File: src/rtl/fetch_seq.sv
// fetch_seq: program-counter sequencer with conditional jump/call, a return-address
// stack (RAS) and sticky overflow/underflow flags. Define FETCH_SEQ_STALL_EN to enable stall.
module fetch_seq #(
  parameter int              PC_W        = 11,
  parameter int              STACK_DEPTH = 4,
  parameter logic [PC_W-1:0] RESET_VEC   = {PC_W{1'b0}},
  localparam int             DEPTH_W     = $clog2(STACK_DEPTH + 1)
) (
  input  logic               clk,
  input  logic               nreset,
  input  logic               stall,
  input  logic               jump,
  input  logic               call,
  input  logic               ret,
  input  logic               cond,
  input  logic [PC_W-1:0]    target,
  output logic [PC_W-1:0]    pc,
  output logic [DEPTH_W-1:0] depth,
  output logic               ovf,
  output logic               unf
);

  localparam logic [DEPTH_W-1:0] DEPTH_FULL = DEPTH_W'(STACK_DEPTH);
  localparam logic [DEPTH_W-1:0] DEPTH_ONE  = DEPTH_W'(1);
  localparam logic [PC_W-1:0]    PC_ONE     = PC_W'(1);

  logic [PC_W-1:0]    ras [STACK_DEPTH];
  logic [PC_W-1:0]    pc_inc;
  logic [PC_W-1:0]    pc_next;
  logic [PC_W-1:0]    ras_top;
  logic [DEPTH_W-1:0] depth_next;
  logic               ovf_next;
  logic               unf_next;
  logic               push;
  logic               hold;

`ifdef FETCH_SEQ_STALL_EN
  assign hold = stall;
`else
  logic stall_unused;
  assign stall_unused = stall;
  assign hold         = 1'b0;
`endif

  assign pc_inc = pc + PC_ONE;

  // Top-of-stack read (entry depth-1); zero when the stack is empty.
  always_comb begin
    ras_top = {PC_W{1'b0}};
    for (int i = 0; i < STACK_DEPTH; i++) begin
      ras_top = ras_top | ((int'(depth) == i + 1) ? ras[i] : {PC_W{1'b0}});
    end
  end

  // Next-state selection in priority order: stall, ret, taken call, taken jump, increment.
  always_comb begin
    pc_next    = pc;
    depth_next = depth;
    ovf_next   = ovf;
    unf_next   = unf;
    push       = 1'b0;
    if (hold) begin
      pc_next = pc;
    end else if (ret) begin
      if (depth != {DEPTH_W{1'b0}}) begin
        pc_next    = ras_top;
        depth_next = depth - DEPTH_ONE;
      end else begin
        pc_next  = pc_inc;
        unf_next = 1'b1;
      end
    end else if (call && cond) begin
      pc_next = target;
      if (depth != DEPTH_FULL) begin
        push       = 1'b1;
        depth_next = depth + DEPTH_ONE;
      end else begin
        ovf_next = 1'b1;
      end
    end else if (jump && cond) begin
      pc_next = target;
    end else begin
      pc_next = pc_inc;
    end
  end

  // Architectural state register with synchronous active-low reset.
  always_ff @(posedge clk) begin
    if (!nreset) begin
      pc    <= RESET_VEC;
      depth <= {DEPTH_W{1'b0}};
      ovf   <= 1'b0;
      unf   <= 1'b0;
    end else begin
      pc    <= pc_next;
      depth <= depth_next;
      ovf   <= ovf_next;
      unf   <= unf_next;
    end
  end

  // Return-address storage; contents need no reset, occupancy is tracked by depth.
  always_ff @(posedge clk) begin
    for (int i = 0; i < STACK_DEPTH; i++) begin
      if (nreset && push && (int'(depth) == i)) begin
        ras[i] <= pc_inc;
      end else begin
        ras[i] <= ras[i];
      end
    end
  end

endmodule

File: config.mk
export PLATFORM = asap7
export DESIGN_NAME = fetch_seq
export DESIGN_NICKNAME = d
export VERILOG_FILES = /design/src/rtl/fetch_seq.sv
export SDC_FILE = /design/constraint.sdc
export NUM_CORES = 1
export LEC_CHECK = 0
export ABC_AREA = 1
export BUFFER_PORTS_ARGS = -buffer_cell BUFx2_ASAP7_75t_R
export CAP_MARGIN = 20
export CORE_ASPECT_RATIO = 0.6
export CORE_MARGIN = 1.2
export CORE_UTILIZATION = 61
export CORNER = WC
export CTS_BUF_LIST = BUFx4_ASAP7_75t_R BUFx8_ASAP7_75t_R
export DETAILED_ROUTE_END_ITERATION = 16
export HOLD_SLACK_MARGIN = 6.0
export PLACE_DENSITY_LB_ADDON = 0.08
export SLEW_MARGIN = 10
export SYNTH_ARGS = -nofsm -noshare
export SYNTH_HDL_FRONTEND = slang
export SYNTH_SLANG_ARGS = --single-unit
export TNS_END_PERCENT = 20
File: constraint.sdc
# times in ps, capacitances in fF
create_clock -name clk -period 441 [get_ports clk]
set_input_delay 66.15 -clock clk [delete_from_list [all_inputs] [get_ports clk]]
set_output_delay 66.15 -clock clk [all_outputs]
set_load 10 [all_outputs]
==> flow_summary.ini, run 1 <==
[sta]
final_period_minus_worst_setup_slack_ps = 414
rsz0062_at_grt = false
final-hold-violation-count = 0
final-max-slew-violation-count = 0
worstMarginPinSlew_ps = 164
setup_tns_ps = 0
max_slew_margin_vs_limit_pct = 48.7
final.period_utilization_pct = 94.0
finalSetupViolations = 0
clock_skew_ps = 6.14
fmaxAchievable_mhz = 2410

[synthesis]
synth.avg_cell_area_um2 = 0.126
synth-async-reset-ratio_pct = 0
area_share_of_the_largest_cell_type_after_synthesis_pct = 35.8
ys_seq_elements = 60
synthesis.nets = 404
syn_area_um2 = 48.8
netlist-cell-type-count = 35
synthCells = 386
synth.area.top_cells = DFFHQNx1_ASAP7_75t_R, NOR2x1_ASAP7_75t_R, AO21x1_ASAP7_75t_R
yosys_warnings = 1
ys_dominant_reg_cell = DFFHQNx1_ASAP7_75t_R
most_numerous_cell_types_in_the_synthesized_netlist = NOR2x1_ASAP7_75t_R, DFFHQNx1_ASAP7_75t_R, AO21x1_ASAP7_75t_R, INVx1_ASAP7_75t_R, AOI21x1_ASAP7_75t_R
synth.yosys.seq_area_share_pct = 35.8
yosys.area.top_type = DFFHQNx1_ASAP7_75t_R
post-synth-top-count-cell = NOR2x1_ASAP7_75t_R

[final_layout]
antennaDiodeCount = 0
instances_no_fill = 476
drive_gt1_share_pct = 26.5
area_delta_synth_final_pct = 7.94
utilization_pct = 67.9
fin_nets = 440

[route]
routed_wirelength_um = 913
drc = 0
ant_nets = 0
drt-wirelength-per-cell_um = 1.92
routed-via-count = 3267
detail_route.vias_per_cell = 6.86
drt_pass1_iterations = 4
first_iter_violations = 81

[setup_path]
worstSetupStartpointType = register
critPathBufInv = 1
crit_fanout = 8
timing.critical_path.max_delay_family = simple AND/OR/NAND/NOR gates
critical-path-max-stage-delay_ps = 117
critical_path.cell_chain = BUFx2, NAND2x1, NOR2x1, NOR2x1, AOI21x1, AOI21x1, AOI21x1
critical-path-slowest-cell = DFFHQNx1_ASAP7_75t_R
required_ps = 520
kind_of_capture_point_of_the_worst_setup_path = register
setup.worst_path.class = register to register
cp_data_arrival_time_ps = 493
cp_common_cell = AOI21x1_ASAP7_75t_R

[power_and_ir_drop]
vdd_ir_drop_max_mv = 2.03
pwr_density_cell_mw_per_mm2 = 9100
static-leakage-power_nw = 600

[clock_network]
numCtsBuffers = 9
cts_post_setup_buffers_inserted = 0
cts_root_buffer = BUFx4_ASAP7_75t_R
clock_latency_ps = 90
cts-resized-gates = 0
path_clk_slew_ps = 30
max-clock-path-buffers = 2
clock_net_sink_count = 60
tritoncts = built
cts-htree-levels = 3
ctsHoldBuffers = 0

[floorplan]
die_area_um2 = 130
fp-row-count = 25
floorplan.io_pins = 34
initial_cell_density_of_the_core_pct = 62.9
fp.dieH_um = 9.33
coreArea_um2 = 77.6
floorplan.die.width_um = 13.9

[placed_design]
place_hpwl_um = 679
dpl.cell_count = 461
finalWeightedCongestion = 0.565
port_buffer_count = 32

[grt]
grt_first_pass_wirelength_um = 1430
number_of_global_route_vias_before_repair = 2807
global_route.usage.total_pct = 8.89
grt_remaining_overflow = 0
grt_max_degree = 22

[run]
cap_violations = 0

[outcome]
status = finished clean

[hold_path]
holdCritPathClass = input port to register
layer usage:
metal	GRT usage (%)	routed length [um]	vias to the layer above
M1	-	-	1317
M2	23.7	423	1716
M3	14.0	358	210
M4	3.56	110	24
M5	2.31	20	0
M6	0	0	0
M7	0	0	-
power breakdown:
group,internal (mW),switching (mW),leakage (nW)
Clock,0.0433,0.0455,25.7
Combinational,0.0732,0.0952,391
Sequential,0.194,0.0271,183
Total,0.311,0.168,600
registers in the layout (all words and copies together), names as in the netlist:
signal / cells
depth: 3
pc: 11
ras: 44
unf: 1
ovf: 1
kinds of logic (layout without fill, tap and decap cells):
logic type	Yosys count	after routing	synth area share, %
AO/OA/AOI/OAI	122	122	26.3
flip-flops	60	60	35.8
buffers and inverters	75	115	10.1
AND/OR/NAND/NOR	123	123	25.7
XOR/XNOR	6	6	1.97
tightest hold or removal path, cell delays in order:
cell                 delay (ps)
BUFx2_ASAP7_75t_R            23
AO21x1_ASAP7_75t_R           30
AOI21x1_ASAP7_75t_R          14
NOR2x1_ASAP7_75t_R           15
placed cells by master, fill, tap and decap left out, drive strengths merged, types with 3 or more instances in the layout:
cell / count
BUF: 54
OAI21: 13
XOR2: 6
NAND3: 5
OR3: 4
OA21: 11
AOI22: 7
AO22: 3
AOI21: 28
AND2: 16
AND3: 6
DFFHQN: 60
NOR3: 6
INV: 61
NAND2: 13
AO21: 56
NOR2: 71
final cells by class:
type / count / area (um^2)
Timing Repair Buffer: 43 / 3.16
Clock buffer: 11 / 1.27
Sequential cell: 60 / 17.5
Multi-Input combinational cell: 251 / 26.4
Fill cell: 444 / 24.9
Inverter: 57 / 2.64
Tap cell: 50 / 1.46
Clock inverter: 4 / 0.292
through the flow:
step	power [mW]	hold WS, ps	area, um^2	setup WS (ps)
global route	0.495	32.2	52.7	17.1
CTS	0.480	34.0	52.7	33.8
global placement	0.393	93.6	51.1	43.3
finish	0.479	36.5	52.7	26.7
detailed placement	0.394	94.3	51.1	42.5
floorplan	0.375	93.9	48.8	51.6
path summary, 6_finish.rpt:
| kind | startpoint | to | slack (ps) | cells past startpoint |
|---|---|---|---|---|
| max | depth[2]$_SDFFE_PN0P_ | pc[9]$_SDFF_PN0_ | 27 | 7 |
| min reg2reg | ovf$_SDFFE_PN0P_ | ovf$_SDFFE_PN0P_ | 94 | 2 |
| min | target[5] | pc[5]$_SDFF_PN0_ | 37 | 4 |
| max reg2reg | depth[2]$_SDFFE_PN0P_ | pc[9]$_SDFF_PN0_ | 27 | 7 |
No activity file was read; power rests on OpenSTA's default activity.
==> run 2: changes to the inputs <==
--- a/config.mk
+++ b/config.mk
@@ -5,12 +5,11 @@
 export SDC_FILE = /design/constraint.sdc
 export NUM_CORES = 1
 export LEC_CHECK = 0
-export ABC_AREA = 1
 export BUFFER_PORTS_ARGS = -buffer_cell BUFx2_ASAP7_75t_R
 export CAP_MARGIN = 20
 export CORE_ASPECT_RATIO = 0.6
 export CORE_MARGIN = 1.2
-export CORE_UTILIZATION = 61
+export CORE_UTILIZATION = 25
 export CORNER = WC
 export CTS_BUF_LIST = BUFx4_ASAP7_75t_R BUFx8_ASAP7_75t_R
 export DETAILED_ROUTE_END_ITERATION = 16
==> flow_summary.ini, run 2 <==
[outcome]
status = finished clean

[power_and_ir_drop]
vdd_ir_drop_max_mv = 1.53
pwr_density_cell_mw_per_mm2 = 9340
static-leakage-power_nw = 626

[clock_network]
cts-htree-levels = 3
clock_net_sink_count = 60
max-clock-path-buffers = 2
clock_latency_ps = 90
path_clk_slew_ps = 32
cts_root_buffer = BUFx4_ASAP7_75t_R
cts-resized-gates = 0
cts_post_setup_buffers_inserted = 0
tritoncts = built
numCtsBuffers = 9
ctsHoldBuffers = 0

[hold_path]
holdCritPathClass = input port to register

[grt]
number_of_global_route_vias_before_repair = 2854
global_route.usage.total_pct = 5.44
grt_first_pass_wirelength_um = 1660
grt_max_degree = 23
grt_remaining_overflow = 0

[sta]
final_period_minus_worst_setup_slack_ps = 431
final-hold-violation-count = 0
worstMarginPinSlew_ps = 146
rsz0062_at_grt = false
max_slew_margin_vs_limit_pct = 54.3
final.period_utilization_pct = 97.8
fmaxAchievable_mhz = 2320
finalSetupViolations = 0
clock_skew_ps = 6.41
final-max-slew-violation-count = 0

[synthesis]
most_numerous_cell_types_in_the_synthesized_netlist = DFFHQNx1_ASAP7_75t_R, OA21x2_ASAP7_75t_R, NAND2x1_ASAP7_75t_R, INVx1_ASAP7_75t_R, AO21x1_ASAP7_75t_R
synthCells = 354
yosys.area.top_type = DFFHQNx1_ASAP7_75t_R
synthesis.nets = 372
ys_dominant_reg_cell = DFFHQNx1_ASAP7_75t_R
yosys_warnings = 1
synth.yosys.seq_area_share_pct = 39.0
post-synth-top-count-cell = DFFHQNx1_ASAP7_75t_R
synth_fa_ha_area_share_pct = 0
syn_area_um2 = 44.8
netlist-cell-type-count = 27
combinational_family_with_the_most_area_after_synthesis = compound AO/OA/AOI/OAI gates
ys_seq_elements = 60
synth.area.top_cells = DFFHQNx1_ASAP7_75t_R, OA21x2_ASAP7_75t_R, NAND2x1_ASAP7_75t_R
area_share_of_the_largest_cell_type_after_synthesis_pct = 39.0
post_synthesis_share_of_cell_area_spent_on_xor_and_xnor_gates_pct = 4.00
synth.avg_cell_area_um2 = 0.127
synth-async-reset-ratio_pct = 0
synth-compound-area-share_pct = 28.4
synth_simple_gate_area_share_pct = 19.9

[final_layout]
drive_gt1_share_pct = 41.6
layout.cell_area.non_filler_um2 = 50.7
fillCellCount = 822
regMostFlops = ras
largest_register_ff_count = 44
layout_commonest_cell = DFFHQNx1_ASAP7_75t_R
area_delta_synth_final_pct = 13.1
most-common-layout-cells = DFFHQNx1_ASAP7_75t_R, BUFx2_ASAP7_75t_R, OA21x2_ASAP7_75t_R, NAND2x1_ASAP7_75t_R, AO21x1_ASAP7_75t_R
layout_top_registers = ras: 44 flops, pc: 11 flops, depth: 3 flops
instances_no_fill = 471
antennaDiodeCount = 0
fin_nets = 412

[setup_path]
critical-path-slowest-cell = OR5x1_ASAP7_75t_R
required_ps = 510
regToRegSetupSlack_ps = 10
setup.worst_path.class = register to register
critical-path-max-stage-delay_ps = 91
crit_fanout = 4
critical_path.cell_chain = OR5x1, BUFx3, OR4x1, XNOR2x1, BUFx2, OA21x2
worstSetupStartpointType = register
cp_data_arrival_time_ps = 500
kind_of_capture_point_of_the_worst_setup_path = register

[floorplan]
floorplan.io_pins = 34
initial_cell_density_of_the_core_pct = 26.1
die_area_um2 = 251
coreArea_um2 = 172
floorplan.die.width_um = 19.7
fp.dieH_um = 12.8
fp-row-count = 37

[route]
drt-wirelength-per-cell_um = 2.38
detail_route.vias_per_cell = 6.92
drt_pass1_iterations = 3
first_iter_violations = 124
routed_wirelength_um = 1120
ant_nets = 0
routed-via-count = 3259
drc = 0

[placed_design]
port_buffer_count = 32
finalWeightedCongestion = 0.526
dpl.cell_count = 457
detailed_place.area_um2 = 49.4
place_hpwl_um = 838

[run]
cap_violations = 0
run 2: changes by cell type in the layout (fill, tap and decap cells not counted), sizes merged, moves of 19 or more:
cell,delta
AO21,-23
AOI21,-28
BUF,+19
INV,-24
NAND2,+27
NOR2,-68
OA21,+30
run 2: power breakdown:
part,internal (mW),switching [mW]
sequential,0.189,0.0244
combinational,0.0907,0.0872
clock,0.0391,0.0430
run 2: cells by family after synthesis:
family,count (synthesis)
compound gates,117
simple gates,99
buf+inv,67
flops,60
xor+xnor,11
run 2: per-stage QoR:
step / TNS (ps) / hold slack [ps] / worst slack, ps / util (%) / power [mW]
finish: 0 / 52.2 / 9.91 / 29.5 / 0.474
global route: 0 / 46.9 / 0.218 / 29.5 / 0.492
CTS: 0 / 50.3 / 11.1 / 29.5 / 0.477
detailed placement: 0 / 95.5 / 14.7 / 28.7 / 0.397
global placement: 0 / 95.4 / 14.4 / 28.7 / 0.397
floorplan: -2.65 / 93.6 / -2.65 / - / 0.368
run 2: layout make-up:
| class | instances | area, um^2 | share of cell area, % |
|---|---|---|---|
| clock inverters | 3 | 0.175 | 0.345 |
| multi-input cells | 227 | 23.4 | 46.2 |
| clock buffers | 11 | 1.20 | 2.36 |
| flip-flops and latches | 60 | 17.5 | 34.5 |
| inverters | 34 | 1.52 | 2.99 |
| repair buffers | 62 | 4.75 | 9.37 |
| well taps | 74 | 2.16 | 4.25 |
run 2: final timing paths:
check / cells after the start / start / endpoint
worst min register to register: 2 / ras[0][1]$_DFFE_PP_ / ras[0][1]$_DFFE_PP_
worst min-delay path: 3 / target[1] / pc[1]$_SDFF_PN0_
worst max-delay path: 6 / pc[4]$_SDFF_PN0_ / ras[3][8]$_DFFE_PP_
worst max register to register: 6 / pc[4]$_SDFF_PN0_ / ras[3][8]$_DFFE_PP_
run 2: worst max-delay path, delay by kind of cell, from the launching register on:
kind | cells | cell delay (ps)
buf+inv | 2 | 89
xor+xnor | 1 | 34
compound gates | 1 | 38
simple gates | 2 | 164
flops | 1 | 84
run 2: layer usage:
metal / wire, um / vias up / GRT usage, % / part of all wire (%)
M7: 0 / - / 0 / 0
M6: 0 / 0 / 0 / 0
M5: 15 / 0 / 1.16 / 1.3
M4: 71 / 17 / 2.19 / 6.3
M3: 402 / 127 / 7.84 / 36
M2: 632 / 1828 / 15.7 / 56
M1: - / 1287 / - / -
==> run 3: changes to the inputs <==
--- a/config.mk
+++ b/config.mk
@@ -5,6 +5,7 @@
 export SDC_FILE = /design/constraint.sdc
 export NUM_CORES = 1
 export LEC_CHECK = 0
+export ABC_AREA = 1
 export BUFFER_PORTS_ARGS = -buffer_cell BUFx2_ASAP7_75t_R
 export CAP_MARGIN = 20
 export CORE_ASPECT_RATIO = 0.6
==> flow_summary.ini, run 3 (same netlist as run 1, synthesis figures left out) <==
[final_layout]
antennaDiodeCount = 0
fin_nets = 441
layout.cell_area.non_filler_um2 = 53.7
regMostFlops = ras
layout_top_registers = ras: 44 flops, pc: 11 flops, depth: 3 flops
fillCellCount = 898
largest_register_ff_count = 44
drive_gt1_share_pct = 26.9
most-common-layout-cells = NOR2x1_ASAP7_75t_R, DFFHQNx1_ASAP7_75t_R, AO21x1_ASAP7_75t_R, INVx1_ASAP7_75t_R, BUFx2_ASAP7_75t_R
area_delta_synth_final_pct = 10.1
layout_commonest_cell = NOR2x1_ASAP7_75t_R

[sta]
worstMarginPinSlew_ps = 169
setup_tns_ps = 0
rsz0062_at_grt = false
finalSetupViolations = 0
final.period_utilization_pct = 92.6
clock_skew_ps = 6.04
max_slew_margin_vs_limit_pct = 47.3
fmaxAchievable_mhz = 2450
final_period_minus_worst_setup_slack_ps = 408
final-hold-violation-count = 0
final-max-slew-violation-count = 0

[setup_path]
critical-path-slowest-cell = DFFHQNx1_ASAP7_75t_R
cp_data_arrival_time_ps = 497
ff2ff_path_depth = 6
crit_fanout = 8
worst_r2r_endpoint = pc[2]$_SDFF_PN0_
critical_path.cell_chain = NAND2x1, NOR2x1, BUFx2, AND2x2, OR3x1, OA21x2
critical_path.reg2reg.startpoint = depth[0]$_SDFFE_PN0P_
worstSetupStartpointType = register
critical-path-max-stage-delay_ps = 130
kind_of_capture_point_of_the_worst_setup_path = register
required_ps = 530
critPathBufInv = 1
setup.worst_path.class = register to register
timing.critical_path.max_delay_family = simple AND/OR/NAND/NOR gates
regToRegSetupSlack_ps = 33

[power_and_ir_drop]
vdd_ir_drop_max_mv = 1.57
static-leakage-power_nw = 599
pwr_density_cell_mw_per_mm2 = 8980

[clock_network]
cts_root_buffer = BUFx4_ASAP7_75t_R
ctsHoldBuffers = 0
cts-htree-levels = 3
numCtsBuffers = 9
tritoncts = built
cts_post_setup_buffers_inserted = 0
max-clock-path-buffers = 2
clock_net_sink_count = 60
path_clk_slew_ps = 36
clock_latency_ps = 92
cts-resized-gates = 0

[grt]
grt_max_degree = 22
grt_remaining_overflow = 0
number_of_global_route_vias_before_repair = 2845
global_route.usage.total_pct = 5.21
grt_first_pass_wirelength_um = 1700

[route]
drt-wirelength-per-cell_um = 2.25
first_iter_violations = 27
detailroute.wirelength.m4_um = 76
routed_wirelength_um = 1140
drc = 0
wl_m2_um = 676
drt_pass1_iterations = 3
detailroute.wirelength.m3_um = 372
ant_nets = 0
routed-via-count = 3242
detail_route.vias_per_cell = 6.41

[hold_path]
timing.hold.worst_path_depth = 4
min_to = pc[5]$_SDFF_PN0_
hold_path.startpoint = target[5]
holdCritPathClass = input port to register

[floorplan]
die_area_um2 = 270
floorplan.die.width_um = 20.4
coreArea_um2 = 189
floorplan.io_pins = 34
fp.dieH_um = 13.2
initial_cell_density_of_the_core_pct = 25.8
fp-row-count = 39

[outcome]
status = finished clean

[placed_design]
place_hpwl_um = 882
port_buffer_count = 32
finalWeightedCongestion = 0.520
detailed_place.area_um2 = 52.0

[run]
cap_violations = 0
[run 3: changes by cell type in the layout (fill, tap and decap cells not counted), sizes merged, moves of 7 or more]
cell | before | now
AOI22 | 0 | 7
AND3 | 16 | 6
NAND2 | 40 | 13
XNOR2 | 10 | 0
BUF | 73 | 53
NOR2 | 3 | 71
INV | 37 | 63
OAI22 | 9 | 2
AO21 | 33 | 56
AO221 | 9 | 0
OA21 | 41 | 11
AOI21 | 0 | 28
OA211 | 11 | 0
[run 3: routing by layer]
metal  part of all wire [%]  global-route usage [%]  up-vias
M1                        -                       -     1320
M2                       59                    16.4     1783
M3                       33                    6.90      125
M4                      6.7                    1.83       14
M5                      1.1                   0.842        0
M6                        0                       0        0
M7                        0                       0        -
[run 3: through the flow]
stage,util (%),setup WS [ps],power [mW],cells,hold slack (ps)
2_1_floorplan,-,51.6,0.375,386,93.9
3_3_place_gp,27.5,36.1,0.399,490,93.9
3_5_place_dp,27.5,37.4,0.399,490,94.5
4_1_cts,28.4,32.7,0.487,506,28.8
5_1_grt,28.4,17.1,0.503,506,25.9
6_report,28.4,32.7,0.483,506,31.0
[run 3: worst min-delay path: stages]
cell and delay [ps]:
BUFx2_ASAP7_75t_R 23, AO21x1_ASAP7_75t_R 30, AOI21x1_ASAP7_75t_R 13, NOR2x1_ASAP7_75t_R 15
[run 3: cell type report]
type                       count  area, um^2  area share (%)
clock buffer                   9       0.919            1.71
clock inverter                 7       0.816            1.52
inverter                      57        2.64            4.91
multi-input combinational    251        26.4            49.1
sequential                    60        17.5            32.6
tap                           78        2.27            4.23
timing repair buffer          44        3.21            5.97
[run 3: worst max-delay path by stage]
stage / start / to / slack (ps) / cells after the start
after floorplan: depth[0]$_SDFFE_PN0P_ / depth[1]$_SDFFE_PN0P_ / 52 / 7
after detailed placement: depth[0]$_SDFFE_PN0P_ / ras[2][2]$_DFFE_PP_ / 37 / 6
after global routing: depth[0]$_SDFFE_PN0P_ / ras[2][2]$_DFFE_PP_ / 17 / 6
final: depth[0]$_SDFFE_PN0P_ / pc[2]$_SDFF_PN0_ / 33 / 6
after global placement: depth[0]$_SDFFE_PN0P_ / ras[2][2]$_DFFE_PP_ / 36 / 6
after CTS: depth[0]$_SDFFE_PN0P_ / depth[0] / 33 / 2
[run 3: power breakdown]
group	leakage [nW]	switching [mW]	internal, mW
combinational	392	0.0993	0.0733
sequential	183	0.0256	0.194
clock	24.5	0.0543	0.0353
total	599	0.179	0.303
